`src/rtl/vga_mode_pkg.sv`:
```
// Shared definitions for the VGA mode controller.
//   timing_t      : one row of the mode timing table
//   state_t       : controller FSM encoding
//   MODE_NUM      : number of legal modes (0..MODE_NUM-1); 7 is illegal
//   mode_timing() : mode index -> timing row
package vga_mode_pkg;

    localparam int MODE_NUM = 7;

    typedef struct packed {
        logic [11:0] h_active;
        logic [7:0]  h_fp;
        logic [7:0]  h_sync;
        logic [7:0]  h_bp;
        logic [11:0] v_active;
        logic [7:0]  v_fp;
        logic [7:0]  v_sync;
        logic [7:0]  v_bp;
        logic        hs_pol;   // 1 = positive sync pulse
        logic        vs_pol;
    } timing_t;

    typedef enum logic [2:0] {
        ST_RUN,
        ST_WAIT_FRAME,
        ST_BLANK,
        ST_PLL_REQ,
        ST_PLL_WAIT,
        ST_PLL_DROP,   // attempt timed out: wait for ack low, then retry or fall back
        ST_SETTLE
    } state_t;

    function automatic timing_t mode_timing(input logic [2:0] m);
        timing_t t;
        case (m)
            3'd0:    t = '{12'd640,  8'd16, 8'd96,  8'd48,  12'd480,  8'd10, 8'd2, 8'd33, 1'b0, 1'b0};
            3'd1:    t = '{12'd640,  8'd16, 8'd64,  8'd120, 12'd480,  8'd1,  8'd3, 8'd16, 1'b0, 1'b0};
            3'd2:    t = '{12'd800,  8'd40, 8'd128, 8'd88,  12'd600,  8'd1,  8'd4, 8'd23, 1'b1, 1'b1};
            3'd3:    t = '{12'd800,  8'd16, 8'd80,  8'd160, 12'd600,  8'd1,  8'd3, 8'd21, 1'b1, 1'b1};
            3'd4:    t = '{12'd1024, 8'd24, 8'd136, 8'd160, 12'd768,  8'd3,  8'd6, 8'd29, 1'b0, 1'b0};
            3'd5:    t = '{12'd1440, 8'd80, 8'd152, 8'd232, 12'd900,  8'd1,  8'd3, 8'd28, 1'b0, 1'b1};
            default: t = '{12'd1920, 8'd88, 8'd44,  8'd148, 12'd1080, 8'd4,  8'd5, 8'd36, 1'b1, 1'b1};
        endcase
        return t;
    endfunction

endpackage

```
`src/rtl/vga_mode_ctrl_if.sv`:
```
// Bus between the mode controller and its surroundings (request port,
// PLL reconfig handshake, frame toggle, timing fields to the sync generator).
//   master : the controller (vga_mode_ctrl)
//   slave  : requester / PLL / sync generator side
interface vga_mode_ctrl_if;
    logic [2:0]  mode_sel;
    logic        mode_req;
    logic        frame_tgl;
    logic        pll_locked;
    logic        pll_cfg_ack;
    logic        pll_cfg_req;
    logic [2:0]  pll_cfg_sel;
    logic        sync_rst_n;
    logic        busy;
    logic        err;
    logic [2:0]  cur_mode;
    logic [11:0] tim_h_active, tim_v_active;
    logic [7:0]  tim_h_fp, tim_h_sync, tim_h_bp;
    logic [7:0]  tim_v_fp, tim_v_sync, tim_v_bp;
    logic        tim_hs_pol, tim_vs_pol;

    modport master (
        input  mode_sel, mode_req, frame_tgl, pll_locked, pll_cfg_ack,
        output pll_cfg_req, pll_cfg_sel, sync_rst_n, busy, err, cur_mode,
               tim_h_active, tim_v_active, tim_h_fp, tim_h_sync, tim_h_bp,
               tim_v_fp, tim_v_sync, tim_v_bp, tim_hs_pol, tim_vs_pol
    );

    modport slave (
        output mode_sel, mode_req, frame_tgl, pll_locked, pll_cfg_ack,
        input  pll_cfg_req, pll_cfg_sel, sync_rst_n, busy, err, cur_mode,
               tim_h_active, tim_v_active, tim_h_fp, tim_h_sync, tim_h_bp,
               tim_v_fp, tim_v_sync, tim_v_bp, tim_hs_pol, tim_vs_pol
    );
endinterface

```
`src/rtl/vga_sync_2ff.sv`:
```
// Two-flop synchroniser for slow asynchronous level signals.
//   clk, rst_n : destination clock, async active-low reset (outputs clear to 0)
//   d          : asynchronous input
//   q          : synchronised output, two clk edges behind d
module vga_sync_2ff #(
    parameter int WIDTH = 1
) (
    input  logic             clk,
    input  logic             rst_n,
    input  logic [WIDTH-1:0] d,
    output logic [WIDTH-1:0] q
);
    logic [WIDTH-1:0] meta_q, sync_q;

    always_ff @(posedge clk or negedge rst_n) begin
        if (!rst_n) begin
            meta_q <= '0;
            sync_q <= '0;
        end else begin
            meta_q <= d;
            sync_q <= meta_q;
        end
    end

    assign q = sync_q;
endmodule

```
`src/rtl/vga_mode_ctrl.sv`:
```
// Runtime VGA resolution controller. Accepts a mode request, waits for a
// frame boundary (or a timeout), blanks the sync generator, reprograms the
// pixel PLL with a 4-phase handshake and releases the sync generator once the
// PLL lock has been stable for SETTLE_CYCLES. Failed PLL attempts are retried
// and finally fall back to DEFAULT_MODE.
//   clk, rst_n : board clock, async active-low reset
//   bus        : vga_mode_ctrl_if.master (request, PLL handshake, timing out)
module vga_mode_ctrl
    import vga_mode_pkg::*;
#(
    parameter int DEFAULT_MODE  = 6,
    parameter int FRAME_TIMEOUT = 2_000_000,
    parameter int LOCK_TIMEOUT  = 1_048_575,
    parameter int SETTLE_CYCLES = 1024,
    parameter int MAX_RETRY     = 2
) (
    input  logic            clk,
    input  logic            rst_n,
    vga_mode_ctrl_if.master bus
);
    localparam logic [2:0]  DEF         = 3'(DEFAULT_MODE);
    localparam timing_t     DEF_TIM     = mode_timing(DEF);
    localparam logic [31:0] FRAME_LAST  = 32'(FRAME_TIMEOUT - 1);
    localparam logic [31:0] LOCK_LAST   = 32'(LOCK_TIMEOUT - 1);
    localparam logic [31:0] SETTLE_LAST = 32'(SETTLE_CYCLES - 1);

    logic frame_s, locked_s, frame_prev_q, frame_edge;

    vga_sync_2ff #(.WIDTH(1)) u_sync_frame (.clk(clk), .rst_n(rst_n), .d(bus.frame_tgl),  .q(frame_s));
    vga_sync_2ff #(.WIDTH(1)) u_sync_lock  (.clk(clk), .rst_n(rst_n), .d(bus.pll_locked), .q(locked_s));

    assign frame_edge = frame_s ^ frame_prev_q;

    state_t      state_q, state_d;
    logic [2:0]  pend_q, pend_d, sel_q, sel_d, cur_q, cur_d;
    logic [7:0]  retry_q, retry_d;
    logic [31:0] cnt_q, cnt_d;   // frame timeout, lock timeout or settle count, by state
    logic        req_q, req_d, srst_q, srst_d, busy_q, busy_d, err_q, err_d;
    timing_t     tim_q, tim_d;

    always_comb begin
        state_d = state_q;
        pend_d  = pend_q;
        retry_d = retry_q;
        cnt_d   = cnt_q + 32'd1;
        req_d   = req_q;
        sel_d   = sel_q;
        srst_d  = srst_q;
        busy_d  = busy_q;
        err_d   = err_q;
        cur_d   = cur_q;
        tim_d   = tim_q;
        case (state_q)
            ST_RUN: begin
                cnt_d = '0;
                if (bus.mode_req) begin
                    if (bus.mode_sel == 3'd7) begin
                        err_d = 1'b1;
                    end else if (bus.mode_sel != cur_q) begin
                        pend_d  = bus.mode_sel;
                        err_d   = 1'b0;
                        retry_d = '0;
                        busy_d  = 1'b1;
                        state_d = ST_WAIT_FRAME;
                    end
                end
            end
            ST_WAIT_FRAME: begin
                // Entered with cnt=0, so this fires after FRAME_TIMEOUT cycles here.
                if (frame_edge || cnt_q == FRAME_LAST) begin
                    srst_d  = 1'b0;
                    cur_d   = pend_q;
                    tim_d   = mode_timing(pend_q);
                    state_d = ST_BLANK;
                end
            end
            ST_BLANK: begin
                sel_d   = cur_q;
                cnt_d   = '0;
                state_d = ST_PLL_REQ;
            end
            ST_PLL_REQ: begin
                req_d = 1'b1;
                if (req_q && bus.pll_cfg_ack) begin
                    req_d   = 1'b0;
                    state_d = ST_PLL_WAIT;
                end
                if (cnt_q == LOCK_LAST) begin
                    req_d   = 1'b0;
                    state_d = ST_PLL_DROP;
                end
            end
            ST_PLL_WAIT: begin
                if (!bus.pll_cfg_ack && locked_s) begin
                    cnt_d   = 32'd1;   // this sampled lock cycle already counts
                    state_d = ST_SETTLE;
                end else if (cnt_q == LOCK_LAST) begin
                    state_d = ST_PLL_DROP;
                end
            end
            ST_PLL_DROP: begin
                cnt_d = '0;
                if (!bus.pll_cfg_ack) begin
                    if (pend_q == DEF) begin
                        state_d = ST_PLL_REQ;   // nothing to fall back to: keep trying
                    end else if (32'(retry_q + 8'd1) < 32'(MAX_RETRY)) begin
                        retry_d = retry_q + 8'd1;
                        state_d = ST_PLL_REQ;
                    end else begin
                        err_d   = 1'b1;
                        retry_d = '0;
                        pend_d  = DEF;
                        cur_d   = DEF;
                        tim_d   = DEF_TIM;
                        state_d = ST_BLANK;
                    end
                end
            end
            ST_SETTLE: begin
                if (!locked_s) begin
                    cnt_d = '0;
                end else if (cnt_q >= SETTLE_LAST) begin
                    srst_d  = 1'b1;
                    busy_d  = 1'b0;
                    state_d = ST_RUN;
                end
            end
            default: state_d = ST_PLL_REQ;
        endcase
    end

    always_ff @(posedge clk or negedge rst_n) begin
        if (!rst_n) begin
            state_q      <= ST_PLL_REQ;
            pend_q       <= DEF;
            retry_q      <= '0;
            cnt_q        <= '0;
            req_q        <= 1'b0;
            sel_q        <= DEF;
            srst_q       <= 1'b0;
            busy_q       <= 1'b1;
            err_q        <= 1'b0;
            cur_q        <= DEF;
            tim_q        <= DEF_TIM;
            frame_prev_q <= 1'b0;
        end else begin
            state_q      <= state_d;
            pend_q       <= pend_d;
            retry_q      <= retry_d;
            cnt_q        <= cnt_d;
            req_q        <= req_d;
            sel_q        <= sel_d;
            srst_q       <= srst_d;
            busy_q       <= busy_d;
            err_q        <= err_d;
            cur_q        <= cur_d;
            tim_q        <= tim_d;
            frame_prev_q <= frame_s;
        end
    end

    assign bus.pll_cfg_req  = req_q;
    assign bus.pll_cfg_sel  = sel_q;
    assign bus.sync_rst_n   = srst_q;
    assign bus.busy         = busy_q;
    assign bus.err          = err_q;
    assign bus.cur_mode     = cur_q;
    assign bus.tim_h_active = tim_q.h_active;
    assign bus.tim_h_fp     = tim_q.h_fp;
    assign bus.tim_h_sync   = tim_q.h_sync;
    assign bus.tim_h_bp     = tim_q.h_bp;
    assign bus.tim_v_active = tim_q.v_active;
    assign bus.tim_v_fp     = tim_q.v_fp;
    assign bus.tim_v_sync   = tim_q.v_sync;
    assign bus.tim_v_bp     = tim_q.v_bp;
    assign bus.tim_hs_pol   = tim_q.hs_pol;
    assign bus.tim_vs_pol   = tim_q.vs_pol;
endmodule

```
`src/flat_wrapper.sv`:
```
// flat-port wrapper written by rule: the top's interface ports become plain ports
module vga_mode_ctrl_flat import vga_mode_pkg::*;
#(
    parameter int DEFAULT_MODE  = 6,
    parameter int FRAME_TIMEOUT = 2_000_000,
    parameter int LOCK_TIMEOUT  = 1_048_575,
    parameter int SETTLE_CYCLES = 1024,
    parameter int MAX_RETRY     = 2
)
  (clk, rst_n, bus_mode_sel, bus_mode_req, bus_frame_tgl, bus_pll_locked, bus_pll_cfg_ack, bus_pll_cfg_req, bus_pll_cfg_sel, bus_sync_rst_n, bus_busy, bus_err, bus_cur_mode, bus_tim_h_active, bus_tim_v_active, bus_tim_h_fp, bus_tim_h_sync, bus_tim_h_bp, bus_tim_v_fp, bus_tim_v_sync, bus_tim_v_bp, bus_tim_hs_pol, bus_tim_vs_pol);
  vga_mode_ctrl_if bus_i ();
  input  logic clk;
  input  logic rst_n;
  input wire logic [$bits(bus_i.mode_sel)-1:0] bus_mode_sel;
  input wire logic [$bits(bus_i.mode_req)-1:0] bus_mode_req;
  input wire logic [$bits(bus_i.frame_tgl)-1:0] bus_frame_tgl;
  input wire logic [$bits(bus_i.pll_locked)-1:0] bus_pll_locked;
  input wire logic [$bits(bus_i.pll_cfg_ack)-1:0] bus_pll_cfg_ack;
  output wire logic [$bits(bus_i.pll_cfg_req)-1:0] bus_pll_cfg_req;
  output wire logic [$bits(bus_i.pll_cfg_sel)-1:0] bus_pll_cfg_sel;
  output wire logic [$bits(bus_i.sync_rst_n)-1:0] bus_sync_rst_n;
  output wire logic [$bits(bus_i.busy)-1:0] bus_busy;
  output wire logic [$bits(bus_i.err)-1:0] bus_err;
  output wire logic [$bits(bus_i.cur_mode)-1:0] bus_cur_mode;
  output wire logic [$bits(bus_i.tim_h_active)-1:0] bus_tim_h_active;
  output wire logic [$bits(bus_i.tim_v_active)-1:0] bus_tim_v_active;
  output wire logic [$bits(bus_i.tim_h_fp)-1:0] bus_tim_h_fp;
  output wire logic [$bits(bus_i.tim_h_sync)-1:0] bus_tim_h_sync;
  output wire logic [$bits(bus_i.tim_h_bp)-1:0] bus_tim_h_bp;
  output wire logic [$bits(bus_i.tim_v_fp)-1:0] bus_tim_v_fp;
  output wire logic [$bits(bus_i.tim_v_sync)-1:0] bus_tim_v_sync;
  output wire logic [$bits(bus_i.tim_v_bp)-1:0] bus_tim_v_bp;
  output wire logic [$bits(bus_i.tim_hs_pol)-1:0] bus_tim_hs_pol;
  output wire logic [$bits(bus_i.tim_vs_pol)-1:0] bus_tim_vs_pol;
  assign bus_i.mode_sel = bus_mode_sel;
  assign bus_i.mode_req = bus_mode_req;
  assign bus_i.frame_tgl = bus_frame_tgl;
  assign bus_i.pll_locked = bus_pll_locked;
  assign bus_i.pll_cfg_ack = bus_pll_cfg_ack;
  assign bus_pll_cfg_req = bus_i.pll_cfg_req;
  assign bus_pll_cfg_sel = bus_i.pll_cfg_sel;
  assign bus_sync_rst_n = bus_i.sync_rst_n;
  assign bus_busy = bus_i.busy;
  assign bus_err = bus_i.err;
  assign bus_cur_mode = bus_i.cur_mode;
  assign bus_tim_h_active = bus_i.tim_h_active;
  assign bus_tim_v_active = bus_i.tim_v_active;
  assign bus_tim_h_fp = bus_i.tim_h_fp;
  assign bus_tim_h_sync = bus_i.tim_h_sync;
  assign bus_tim_h_bp = bus_i.tim_h_bp;
  assign bus_tim_v_fp = bus_i.tim_v_fp;
  assign bus_tim_v_sync = bus_i.tim_v_sync;
  assign bus_tim_v_bp = bus_i.tim_v_bp;
  assign bus_tim_hs_pol = bus_i.tim_hs_pol;
  assign bus_tim_vs_pol = bus_i.tim_vs_pol;
  vga_mode_ctrl #(.DEFAULT_MODE(DEFAULT_MODE), .FRAME_TIMEOUT(FRAME_TIMEOUT), .LOCK_TIMEOUT(LOCK_TIMEOUT), .SETTLE_CYCLES(SETTLE_CYCLES), .MAX_RETRY(MAX_RETRY)) u_core (.clk(clk), .rst_n(rst_n), .bus(bus_i));
endmodule
```
`config.mk`:
```
export PLATFORM = asap7
export DESIGN_NAME = vga_mode_ctrl_flat
export DESIGN_NICKNAME = d
export VERILOG_FILES = /design/src/rtl/vga_mode_pkg.sv /design/src/rtl/vga_mode_ctrl_if.sv /design/src/rtl/vga_sync_2ff.sv /design/src/rtl/vga_mode_ctrl.sv /design/src/flat_wrapper.sv
export SDC_FILE = /design/constraint.sdc
export NUM_CORES = 1
export LEC_CHECK = 0
export BUFFER_PORTS_ARGS = -buffer_cell BUFx2_ASAP7_75t_R
export CORE_UTILIZATION = 40
export CORNER = TC
export DETAILED_ROUTE_END_ITERATION = 10
export PLACE_DENSITY = 0.64
export SLEW_MARGIN = 10
export SYNTH_ARGS = -nofsm -noshare
export SYNTH_HDL_FRONTEND = slang
export SYNTH_SLANG_ARGS = --single-unit
```
`constraint.sdc`:
```
# times in ps, capacitances in fF
create_clock -name clk -period 440 [get_ports clk]
set_input_delay 66 -clock clk [delete_from_list [all_inputs] [get_ports clk]]
set_output_delay 66 -clock clk [all_outputs]
set_load 3 [all_outputs]
```
==> metrics, run 1 <==
status complete, no violations; final period utilization 0.8540; Slew HR 0.1891; Initial Util 0.4109; H-tree levels 3; M2 usage 0.1622; PwrDens 12810 nW/µm²; M2 wire length 493 µm; DR vias 4638; Inserted Diodes 0; NumNets Final 625; Die Wd 15.00 µm; Starting DRT DRC Count 107; M4 WL post-DR 119 µm; max-slew violation count 0; Slowest cell on crit path DFFASRHQNx1; CP Data Required Time 489 ps; CTS Buffer Depth 2; antenna-violating nets left 0; Via density 6.487; io pins 93; switching pwr 439.9 µW; Finished Core Util 0.4707; DIE HEIGHT 15.00 µm; FP Rows 47; WL per Instance 1.752 µm; Worst-Skew Late Latency 67 ps; Synth Instances 486; asr flop ratio synth 1.000; Worst Path Max Fanout 7; Placer Congestion 0.5374; Hold Crit Class in -> reg; Finished Layout Cells 715; commonest cells after routing, fill and taps aside DFFASRHQNx1 (84), TIEHIx1 (84), BUFx2 (64); combinational share of power 0.540; hpwl dp 928.4 µm; Reg clk slew, reported paths 28 ps; CTS tree built; most used routing layer M2; total CTS buffers 9; largest cells by area after synthesis DFFASRHQNx1 (47%), BUFx2 (7.0%), AND3x1 (5.0%); port bufs 63; WL final 1253 µm; M3 Use GR 0.1324; vias in the first global route 4195; global-route wire length before repair 2057 µm; CP Capture Type flop; FMAX 2661 MHz; RSZ-0062 raised after global routing no; Max-Cap Viols 0; cell internal pwr 551.8 µW; Syn Area/Cell 0.1390 µm²; Peak supply drop 3.217 mV; crit path DAT 424 ps; Net Sw Frac 0.4435; Core Box Area 164.5 µm²; ys flop type DFFASRHQNx1; Flop pwr share 0.319; Critical Path Max Stage Delay 84 ps; Yosys cell types 37; final setup TNS 0 ps; Period minus WS final 375.7 ps; sequential fraction of the synthesis area 0.4712; YS warnings 1; Post-Place Cells 697; share of cells above drive strength 1 0.2754; hold_buf cts 2; root buf cell BUFx4; Setup Skew 4.815 ps; Pleak 51.75 nW; largest net degree at the start of global routing 68; Yosys top cell area share 0.4712; Die ar. 224.9 µm²; Setup CP Type reg -> reg; WHS 12.60 ps; post_cts resized 0; CP startpoint kind flop; P&R area growth vs syn 14.54%; Post-CTS Setup Bufs 0; Final Setup Violations 0; drt pass-1 iters 4; clk sink count 84; Post-route DRC 0; Overflow after GRT 0; CP cell instances OR4x2 > OR4x1 > BUFx3 > OR3x1 > OR4x1 > NAND2x1 > AND3x1; Cell Area, Synth 67.58 µm²; GRT Total Usage 0.06966; Clk network pwr share 0.141; GR Util M4 0.02499; worst slew pin tran 259.5 ps; Yosys top cell by area DFFASRHQNx1; synthesized flop and latch total 84; Final Total Pwr 991.7 µW; routed wire length on M3 593 µm; endpoints failing hold 0; most frequent CP cell OR4x1
==> Yosys cell counts (all sizes together), types with 3 or more instances <==
library cell	instances
OAI21	14
XNOR2	4
NAND2	37
OR5	3
AO32	3
INV	57
OA21	15
AOI21	16
BUF	68
NOR2	14
XOR2	5
AND4	8
DFFASRHQN	84
OA22	4
OR2	11
AND2	15
AND5	5
OR3	26
AO21	20
OA211	18
OR4	11
AND3	39
==> registers in the layout, summed over array words and instances, names as in the netlist, 2 cells and up <==
name                     flops
u_core.bus.cur_mode          2
u_core.bus.pll_cfg_sel       3
u_core.bus.tim_h_active      4
u_core.bus.tim_h_bp          3
u_core.bus.tim_h_fp          4
u_core.bus.tim_h_sync        6
u_core.bus.tim_v_active      6
u_core.bus.tim_v_bp          4
u_core.bus.tim_v_fp          2
u_core.bus.tim_v_sync        2
u_core.cnt_q                32
u_core.pend_q                3
u_core.state_q               3
==> final timing paths <==
kind,cells past startpoint,startpoint,slack (ps),end
setup / recovery,7,u_core.cnt_q[1]$_DFF_PN0_,64,u_core.cnt_q[23]$_DFF_PN0_
hold / removal,2,bus_frame_tgl,13,u_core.u_sync_frame.meta_q$_DFF_PN0_
setup reg to reg,7,u_core.cnt_q[1]$_DFF_PN0_,64,u_core.cnt_q[23]$_DFF_PN0_
hold reg to reg,1,u_core.u_sync_frame.meta_q$_DFF_PN0_,43,u_core.u_sync_frame.q$_DFF_PN0_
max in group asynchronous,1,rst_n,287,u_core.bus.tim_h_active[9]$_DFFE_PN1P_
min in group asynchronous,1,rst_n,33,u_core.u_sync_lock.meta_q$_DFF_PN0_
==> cells by family (layout without fill, tap and decap cells) <==
kind of cell | Yosys count | after routing | synth area share
buffers and inverters | 125 | 149 | 0.1135
AND/OR/NAND/NOR | 171 | 171 | 0.2345
flip-flops | 84 | 84 | 0.4712
XOR/XNOR | 9 | 9 | 0.02136
other | 2 | 113 | 0.001294
AO/OA/AOI/OAI | 94 | 94 | 0.1562
adder cells (fa/ha/maj) | 1 | 1 | 0.001942
==> power groups by stage <==
stage / Sequential (mW) / Clock, mW / Combinational (mW)
after global placement: 0.322 / 0 / 0.535
final: 0.316 / 0.140 / 0.535
after detailed placement: 0.323 / 0 / 0.537
after global routing: 0.321 / 0.149 / 0.566
after CTS: 0.317 / 0.142 / 0.539
after floorplan: 0.318 / 0 / 0.454
==> through the flow <==
stage / area, µm² / worst slack, ps
floorplan: 72.43 / 77.40
global placement: 75.57 / 72.66
detailed placement: 75.57 / 66.63
CTS: 77.41 / 65.55
global route: 77.41 / 54.70
finish: 77.41 / 64.25
==> metal layers <==
metal / vias to the layer above / part of all wire
M7: - / 0
M1: 1738 / -
M4: 58 / 0.095
M5: 0 / 0.038
M2: 2573 / 0.39
M6: 0 / 0
M3: 269 / 0.47
==> area by class of cell <==
| type | instances | area [µm²] |
|---|---|---|
| inverters | 57 | 2.493 |
| tie cells | 113 | 4.943 |
| clock buffers | 10 | 1.123 |
| repair buffers | 76 | 5.715 |
| clock inverters | 6 | 0.5686 |
| fillers | 862 | 87.06 |
| multi-input cells | 275 | 27.98 |
| well taps | 94 | 2.741 |
| flip-flops and latches | 84 | 31.84 |
==> critical path, delay by kind of cell, from the launching register on <==
kind | cells | cell delay, ps
simple gates | 6 | 243
flops | 1 | 84
buf+inv | 1 | 29
Power figures use the tool's default switching activity.
==> run 2, diff against run 1 <==
--- a/config.mk
+++ b/config.mk
@@ -6,10 +6,11 @@
 export NUM_CORES = 1
 export LEC_CHECK = 0
 export BUFFER_PORTS_ARGS = -buffer_cell BUFx2_ASAP7_75t_R
-export CORE_UTILIZATION = 40
+export CAP_MARGIN = 0
+export CORE_UTILIZATION = 35
 export CORNER = TC
 export DETAILED_ROUTE_END_ITERATION = 10
-export PLACE_DENSITY = 0.64
+export PLACE_DENSITY = 0.58
 export SLEW_MARGIN = 10
 export SYNTH_ARGS = -nofsm -noshare
 export SYNTH_HDL_FRONTEND = slang
==> metrics, run 2 (synthesis gave the netlist of run 1 again) <==
Fillers 1004 (+16%); commonest cells after routing, fill and taps aside DFFASRHQNx1 (84), TIEHIx1 (84), BUFx2 (66); GRT Total Usage 0.06198 (-0.007681); endpoints failing hold 0 (unchanged); total CTS buffers 9 (unchanged); Overflow after GRT 0 (unchanged); CP startpoint kind flop; CP Data Required Time 487 ps (-2 ps); max-slew violation count 0 (unchanged); clk sink count 84 (unchanged); CP endpoint u_core.cnt_q[23]$_DFF_PN0_; vias in the first global route 4177 (-0.43%); r2r startpoint u_core.cnt_q[1]$_DFF_PN0_; CP top delay family simple AND/OR/NAND/NOR gates; Max-Cap Viols 0 (unchanged); global-route wire length before repair 2032 µm (-1.2%); Die Wd 15.90 µm (+6.0%); Die ar. 252.7 µm² (+12%); H-tree levels 3 (unchanged); antenna-violating nets left 0 (unchanged); crit path DAT 418 ps (-6 ps); flop-to-flop setup slack 69 ps (+4 ps); reg2reg end u_core.cnt_q[23]$_DFF_PN0_; DIE HEIGHT 15.90 µm (+6.0%); Critical Path Max Stage Delay 84 ps (about the same); worst slew pin tran 192.9 ps (-66.54 ps); Inserted Diodes 0 (unchanged); share of cells above drive strength 1 0.2742 (-0.001169); Initial Util 0.3550 (-0.05589); Worst Path Max Fanout 9 (+2); Setup Skew 4.938 ps (+0.1221 ps); CTS tree built; RSZ-0062 raised after global routing no; DR vias 4647 (+0.19%); CP Capture Type flop; worst path bufs/invs 0 (-1); PwrDens 12700 nW/µm² (-0.88%); FMAX 2692 MHz (+1.2%); Via density 6.436 (-0.78%); Slowest cell on crit path DFFASRHQNx1; CP cell instances OR4x2 > OR4x1 > OR3x1 > OR4x1 > NAND2x1 > AND3x1; WL final 1273 µm (+1.6%); drt pass-1 iters 3 (-1); Peak supply drop 3.518 mV (+9.4%); FP Rows 51 (+8.5%); Core Box Area 190.4 µm² (+16%); Final Setup Violations 0 (unchanged); Worst-Skew Late Latency 66 ps (about the same); Post-CTS Setup Bufs 0 (unchanged); status complete, no violations; Levels on crit path 6 (-1); Largest register FFs 32 (unchanged); most frequent CP cell OR4x1; Pleak 51.47 nW (-0.53%); final period utilization 0.8442 (-0.009760); Most flops, register u_core.cnt_q; Starting DRT DRC Count 145 (+36%); hpwl dp 944.9 µm (+1.8%); CTS Buffer Depth 2 (unchanged); P&R area growth vs syn 14.67%; Reg clk slew, reported paths 25 ps (-3 ps); port bufs 63 (unchanged); NumNets Final 624 (-0.16%); final setup TNS 0 ps (unchanged); Hold Crit Class in -> reg; root buf cell BUFx4; WL per Instance 1.763 µm (+0.61%); io pins 93 (unchanged); Period minus WS final 371.5 ps (-4.294 ps); Worst R2R Path Depth 6 (-1); Final Total Pwr 984.1 µW (-0.77%); CP Launch Point u_core.cnt_q[1]$_DFF_PN0_; largest net degree at the start of global routing 51 (-25%); Post-route DRC 0 (unchanged); Placer Congestion 0.5665 (+5.4%); Slew HR 0.3971 (+0.2079); Setup CP Type reg -> reg
run 2: cell types whose count changed in the layout (fill, tap and decap cells not counted), sizes merged:
cell | before | now
INV | 63 | 62
run 2: timing repair:
action	4_1_cts	5_1_grt
hold buffers	2	0
resized for setup	0	0
endpoints found under the hold margin	2	0
run 2: report_power, final:
group	leakage [nW]	switching [mW]	total, mW	internal [mW]
Clock	1.75	0.0818	0.129	0.0471
Combinational	35.9	0.310	0.535	0.225
Sequential	13.8	0.0462	0.321	0.274
Total	51.5	0.438	0.984	0.546
run 2: per-layer routing:
metal  global-route usage  vias to the layer above  wire length [µm]
M7                      0                        -                 0
M5                0.01431                        0                50
M3                 0.1197                      248               598
M2                 0.1428                     2608               494
M4                0.02757                       55               129
M1                      -                     1736                 -
M6                      0                        0                 0
run 2: final cells by class:
cell class / instances / area, µm² / area share
inverter: 57 / 2.493 / 0.03217
tap: 102 / 2.974 / 0.03838
clock inverter: 5 / 0.4520 / 0.005833
clock buffer: 11 / 1.064 / 0.01373
multi-input combinational: 275 / 27.98 / 0.3611
timing repair buffer: 75 / 5.745 / 0.07413
tie: 113 / 4.943 / 0.06378
sequential: 84 / 31.84 / 0.4109
run 2: through the flow:
stage                 util  cells  hold slack (ps)  setup WS [ps]  area, µm²
floorplan                -    597            39.33          77.40      72.43
global placement    0.3984    704            46.76          75.81      75.83
detailed placement  0.3984    704            47.45          73.10      75.83
CTS                 0.4071    722            12.58          70.29      77.49
global route        0.4071    722            9.897          60.34      77.49
finish              0.4071    722            15.56          68.55      77.49
run 2: worst min-delay path by stage:
stage | slack [ps] | from | endpoint | cells after the start
finish | 16 | bus_pll_locked | u_core.u_sync_lock.meta_q$_DFF_PN0_ | 2
global route | 10 | bus_pll_locked | u_core.u_sync_lock.meta_q$_DFF_PN0_ | 2
floorplan | 39 | rst_n | u_core.bus.busy$_DFFE_PN1P_ | 0
CTS | 13 | bus_pll_locked | u_core.u_sync_lock.meta_q$_DFF_PN0_ | 2
global placement | 47 | u_core.u_sync_lock.meta_q$_DFF_PN0_ | u_core.u_sync_lock.q$_DFF_PN0_ | 1
detailed placement | 47 | u_core.u_sync_frame.meta_q$_DFF_PN0_ | u_core.u_sync_frame.q$_DFF_PN0_ | 1
